File: config.mk
export PLATFORM = asap7
export DESIGN_NAME = shift_mac_fir
export DESIGN_NICKNAME = d
export VERILOG_FILES = /design/src/rtl/shift_mac_pkg.sv /design/src/rtl/shift_mac_tapline.sv /design/src/rtl/shift_mac_fir.sv
export SDC_FILE = /design/constraint.sdc
export NUM_CORES = 1
export LEC_CHECK = 0
export BUFFER_PORTS_ARGS = -buffer_cell BUFx2_ASAP7_75t_R
export CORE_MARGIN = 0.5
export CORE_UTILIZATION = 35
export CORNER = TC
export CTS_CLUSTER_SIZE = 16
export DETAILED_ROUTE_END_ITERATION = 7
export PLACE_DENSITY = 0.5
export SETUP_SLACK_MARGIN = 15.0
export SYNTH_ARGS = -nofsm -noshare
export SYNTH_HDL_FRONTEND = slang
export SYNTH_SLANG_ARGS = --single-unit
File: constraint.sdc
# times in ps, capacitances in fF
create_clock -name clk -period 2520 [get_ports clk]
set_input_delay 504 -clock clk [delete_from_list [all_inputs] [get_ports clk]]
set_output_delay 504 -clock clk [all_outputs]
set_load 0.5 [all_outputs]
File: src/rtl/shift_mac_pkg.sv
// Shared types and sizing helpers for the shift_mac_fir engine.
package shift_mac_pkg;

    typedef enum logic [1:0] {
        IDLE = 2'd0,
        ACC  = 2'd1,
        DONE = 2'd2
    } state_t;

    // Accumulator width: full signed product plus growth for TAPS additions.
    function automatic int unsigned acc_w(input int unsigned data_w, input int unsigned taps);
        return 2 * data_w + $clog2(taps);
    endfunction

endpackage

File: src/rtl/shift_mac_tapline.sv
// Sample delay line: TAPS words of DATA_W, shifted on enable, with an indexed read port.
module shift_mac_tapline
    import shift_mac_pkg::*;
#(
    parameter int unsigned DATA_W = 16,
    parameter int unsigned TAPS   = 4
) (
    input  logic                       clk,
    input  logic                       rst_n,
    input  logic                       i_shift_en,
    input  logic [DATA_W-1:0]          i_data,
    input  logic [$clog2(TAPS)-1:0]    i_rd_idx,
    output logic [DATA_W-1:0]          o_rd_data
);

    logic [DATA_W-1:0] r_taps [TAPS];

    // Newest sample lands in slot 0; older samples move up one slot.
    always_ff @(posedge clk or negedge rst_n) begin
        if (!rst_n) begin
            for (int unsigned k = 0; k < TAPS; k++) begin
                r_taps[k] <= '0;
            end
        end else if (i_shift_en) begin
            r_taps[0] <= i_data;
            for (int unsigned k = 1; k < TAPS; k++) begin
                r_taps[k] <= r_taps[k-1];
            end
        end
    end

    assign o_rd_data = r_taps[i_rd_idx];

endmodule

File: src/rtl/shift_mac_fir.sv
// Time-multiplexed FIR MAC: one output per accepted sample over TAPS cycles.
// Define SHIFT_MAC_SAT_EN to saturate the output; otherwise it wraps to DATA_W bits.
module shift_mac_fir
    import shift_mac_pkg::*;
#(
    parameter int unsigned DATA_W = 16,
    parameter int unsigned TAPS   = 4,
    parameter int unsigned SHIFT  = 0
) (
    input  logic                       clk,
    input  logic                       rst_n,
    input  logic [DATA_W-1:0]          in_data,
    input  logic                       in_valid,
    output logic                       in_ready,
    input  logic                       coef_we,
    input  logic [$clog2(TAPS)-1:0]    coef_addr,
    input  logic [DATA_W-1:0]          coef_data,
    output logic                       busy,
    output logic [DATA_W-1:0]          out_data,
    output logic                       out_valid,
    input  logic                       out_ready
);

    localparam int unsigned IDX_W  = $clog2(TAPS);
    localparam int unsigned ACC_W  = acc_w(DATA_W, TAPS);
    localparam int unsigned PROD_W = 2 * DATA_W;

    state_t                     r_state;
    state_t                     w_state_nxt;
    logic                       r_busy;
    logic [IDX_W-1:0]           r_idx;
    logic signed [ACC_W-1:0]    r_acc;
    logic signed [DATA_W-1:0]   r_coef [TAPS];
    logic [DATA_W-1:0]          r_out_data;
    logic                       r_out_valid;

    logic                       w_accept;
    logic                       w_acc_clr;
    logic                       w_acc_en;
    logic                       w_done;
    logic                       w_last;
    logic [DATA_W-1:0]          w_tap;
    logic signed [PROD_W-1:0]   w_prod;
    logic signed [ACC_W-1:0]    w_shifted;
    logic [DATA_W-1:0]          w_out_nxt;

    assign in_ready  = (r_state == IDLE) && (!r_out_valid || out_ready);
    assign w_accept  = in_valid && in_ready;
    assign w_last    = (r_idx == IDX_W'(TAPS - 1));
    assign busy      = r_busy;
    assign out_data  = r_out_data;
    assign out_valid = r_out_valid;

    shift_mac_tapline #(
        .DATA_W (DATA_W),
        .TAPS   (TAPS)
    ) u_tapline (
        .clk        (clk),
        .rst_n      (rst_n),
        .i_shift_en (w_accept),
        .i_data     (in_data),
        .i_rd_idx   (r_idx),
        .o_rd_data  (w_tap)
    );

    // State register; busy tracks the next state so it is registered alongside it.
    always_ff @(posedge clk or negedge rst_n) begin
        if (!rst_n) begin
            r_state <= IDLE;
            r_busy  <= 1'b0;
        end else begin
            r_state <= w_state_nxt;
            r_busy  <= (w_state_nxt != IDLE);
        end
    end

    always_comb begin
        w_state_nxt = r_state;
        w_acc_clr   = 1'b0;
        w_acc_en    = 1'b0;
        w_done      = 1'b0;
        case (r_state)
            IDLE: begin
                if (w_accept) begin
                    w_acc_clr   = 1'b1;
                    w_state_nxt = ACC;
                end
            end
            ACC: begin
                w_acc_en = 1'b1;
                if (w_last) begin
                    w_state_nxt = DONE;
                end
            end
            DONE: begin
                w_done      = 1'b1;
                w_state_nxt = IDLE;
            end
            default: w_state_nxt = IDLE;
        endcase
    end

    assign w_prod = $signed(w_tap) * r_coef[r_idx];

    always_ff @(posedge clk or negedge rst_n) begin
        if (!rst_n) begin
            r_acc <= '0;
            r_idx <= '0;
        end else if (w_acc_clr) begin
            r_acc <= '0;
            r_idx <= '0;
        end else if (w_acc_en) begin
            r_acc <= r_acc + ACC_W'(w_prod);
            r_idx <= r_idx + IDX_W'(1);
        end
    end

    assign w_shifted = r_acc >>> SHIFT;

`ifdef SHIFT_MAC_SAT_EN
    localparam logic signed [ACC_W-1:0] SAT_MAX = {{(ACC_W-DATA_W+1){1'b0}}, {(DATA_W-1){1'b1}}};
    localparam logic signed [ACC_W-1:0] SAT_MIN = {{(ACC_W-DATA_W+1){1'b1}}, {(DATA_W-1){1'b0}}};
`endif

    always_comb begin
        w_out_nxt = w_shifted[DATA_W-1:0];
`ifdef SHIFT_MAC_SAT_EN
        if (w_shifted > SAT_MAX) begin
            w_out_nxt = {1'b0, {(DATA_W-1){1'b1}}};
        end else if (w_shifted < SAT_MIN) begin
            w_out_nxt = {1'b1, {(DATA_W-1){1'b0}}};
        end
`endif
    end

    // A DONE in the same cycle as a take keeps out_valid set.
    always_ff @(posedge clk or negedge rst_n) begin
        if (!rst_n) begin
            r_out_data  <= '0;
            r_out_valid <= 1'b0;
        end else if (w_done) begin
            r_out_data  <= w_out_nxt;
            r_out_valid <= 1'b1;
        end else if (r_out_valid && out_ready) begin
            r_out_valid <= 1'b0;
        end
    end

    always_ff @(posedge clk or negedge rst_n) begin
        if (!rst_n) begin
            for (int unsigned k = 0; k < TAPS; k++) begin
                r_coef[k] <= '0;
            end
        end else if (coef_we && !r_busy && (32'(coef_addr) < TAPS)) begin
            r_coef[coef_addr] <= coef_data;
        end
    end

endmodule

==> results.toml <==
[run_status]
status = "complete, no violations"

[clock_tree]
insertion_delay_ps = 87
ctsResizeCount = 0
cts_buffers = 17
cts_buffer_depth = 2
htree_levels = 4
cts-root-buf = "BUFx8"
cts_tree = "built"
cts.sinks = 166
hold_buffers = 0
postCtsSetupBuffers = 0
clkTransAtPathRegs_ps = 14

[global_routing]
grt_start_max_net_pins = 97
grt_pass1_wl_um = 5990
grt_pass1_vias = 11200
overflow = 0
gr-usage-all-layers_pct = 8.56

[setup_path]
reg2reg_depth = 23
cp_num_buf_inv = 2
cp_cell_sequence = "BUFx2 > OA211x2 > BUFx2"
crit_slowest_cell = "OA211x2"
end_kind = "primary output"
crit_family = "compound AO/OA/AOI/OAI gates"
slowest_delay_ps = 68
critPathLaunchType = "primary input"
cp_max_fo = 30
arrival_ps = 643
required_ps = 2016
reg2reg_slack_ps = 1412
rr_startpoint = "r_idx[1]"
critical_path_class = "primary input to primary output"
regToRegEndpoint = "r_acc[15]"
crit_top_cell = "BUFx2"

[yosys]
synthMostInstantiatedCell = "INVx1"
synthArstFlopShare_pct = 100
yosysSeqAreaShare_pct = 34.3
postSynthCellCount = 1383
synth_area_per_cell_um2 = 0.133
synth.top_cell.area_share_pct = 34.3
synthTopCellsByCount = "191 x INVx1, 166 x DFFASRHQNx1, 146 x NAND2x1, 131 x AO21x1, 102 x NOR2x1"
yosysWarnings = 1
synthTopCellsByArea = "DFFASRHQNx1 34%, FAx1 9.8%, NAND2x1 7.0%"
synth_area_um2 = 184
yosysUniqueCellTypes = 36
synth_flop_cell = "DFFASRHQNx1"
synth_top_cell_by_area = "DFFASRHQNx1"
ys_seq_elements = 166

[placement]
port_buffers = 57
dp.cells = 1700
dp.final_hpwl_um = 2660
gp_congestion = 0.545
place_ws_ps = 1377

[cells_and_area]
nets = 1678
antenna_cells = 0
fillers = 2623
seq_area_um2 = 62.9
multi_input_area_um2 = 106
area_delta_synth_final_pct = 10.5
drive_above_1_share_pct = 27.7
final_cells = 1732

[worst_hold_path]
min_path_cells = 1
hold_end = "out_data[0]"
hold_class = "flip-flop to flip-flop"
hp-start = "out_data[0]"

[floorplan]
num_io_pins = 58
initial_core_util_pct = 35.4
row_count = 84
dieHeight_um = 23.9
dieArea_um2 = 571
core_area_um2 = 518
dieWidth_um = 23.9

[timing]
setup_ws_ps = 1373
final-setup-viol-count = 0
fmax_mhz = 872
period_share_pct = 45.5
fin_skew_ps = 12.5
tns_ps = 0
rsz0062_at_grt = "no"
maxSlewHeadroom_pct = 12.9
report.final.slew_viol_count = 0
max_slew.worst_pin.slew_ps = 279
finalHoldViolCount = 0
layout_min_cycle_time_ps = 1147

[drt]
drt_first_pass_iters = 3
dr_total_vias = 11900
vias_per_cell = 6.89
m3_length_um = 1970
wirelength_m2_um = 1610
drtIter0Drc = 280
ant_nets = 0
detail_route.wl_per_cell_um = 2.22
wl_m4_um = 193
routed_wl_um = 3840
remaining_drc_errors = 0

[flow_run]
maxCapViolations = 0
[area by class of cell]
type	count	area share, %
Multi-Input combinational cell	940	52.1
Sequential cell	166	31.0
Inverter	193	4.18
Tie cell	166	3.58
Clock buffer	21	3.00
Timing Repair Buffer	67	2.55
Tap cell	168	2.41
Clock inverter	11	1.21
[layer usage]
| layer | vias up | global-route usage, % | share of wire [%] |
|---|---|---|---|
| M1 | 4346 | - | - |
| M2 | 7126 | 20.4 | 42 |
| M3 | 398 | 17.5 | 51 |
| M4 | 62 | 2.11 | 5.0 |
| M5 | 0 | 1.69 | 1.5 |
| M6 | 0 | 0 | 0 |
| M7 | - | 0 | 0 |
[worst max-delay path by stage]
stage	from	endpoint	cells past startpoint
finish	out_ready	in_ready	3
global route	r_idx[1]	r_acc[14]	24
CTS	out_ready	in_ready	3
detailed placement	out_ready	in_ready	3
global placement	out_ready	in_ready	3
floorplan	out_ready	in_ready	3
[worst reg2reg max path: cells and delay by family, from the launching register on]
| kind | cells | stage delay, ps |
|---|---|---|
| AOI/OAI and AO/OA | 3 | 161 |
| xor gates and xnor gates | 9 | 291 |
| adders and majority gates | 6 | 343 |
| and+or+nand+nor | 1 | 57 |
| DFF | 1 | 54 |
| buffers and inverters | 4 | 172 |
[layout by cell type, fill, tap and decap left out, types with 2 or more instances in the layout]
cell,count
NAND2x1,146
OAI22x1,11
BUFx2,56
CKINVDCx5p33,5
FAx1,88
AO21x1,131
AOI211x1,2
OR4x1,2
OA211x2,47
BUFx10,3
INVx3,2
XNOR2x1,2
NOR2x1,102
BUFx3,8
XOR2x2,31
BUFx16f,16
OR2x2,31
OR3x1,20
MAJx2,19
DFFASRHQNx1,166
INVx4,2
AND3x1,53
BUFx8,2
AOI21x1,26
AND2x2,76
XNOR2x2,67
OAI21x1,17
BUFx6f,2
OA22x2,3
AND4x1,6
OA21x2,55
TIEHIx1,166
INVx1,191
[registers in the layout (all words and copies together), names as in the netlist]
| register | count |
|---|---|
| r_idx | 2 |
| u_tapline.r_taps | 64 |
| r_acc | 16 |
| out_data | 16 |
| out_valid | 1 |
| r_coef | 64 |
| r_state | 2 |
| busy | 1 |
[logic make-up (layout without fill, tap and decap cells)]
family	Yosys count	in the layout	share of synthesized area [%]
AND/OR/NAND/NOR	438	438	21.0
AO/OA/AOI/OAI	294	294	16.5
buffers and inverters	276	292	8.17
flip-flops	166	166	34.3
adder cells (fa/ha/maj)	107	107	11.1
XOR/XNOR	101	101	8.85
other	1	166	0.0238
[through the flow]
stage	hold WS (ps)	area [um2]	util (%)
after CTS	57.5	203	39.2
final	57.4	203	39.2
after global routing	59.2	203	39.2
after global placement	57.0	194	37.5
after floorplan	55.1	191	-
after detailed placement	57.8	194	37.5
Power is left out: the tool's default activity adds up to more than one toggle a clock period on the data nets, which glitch-free logic cannot reach.
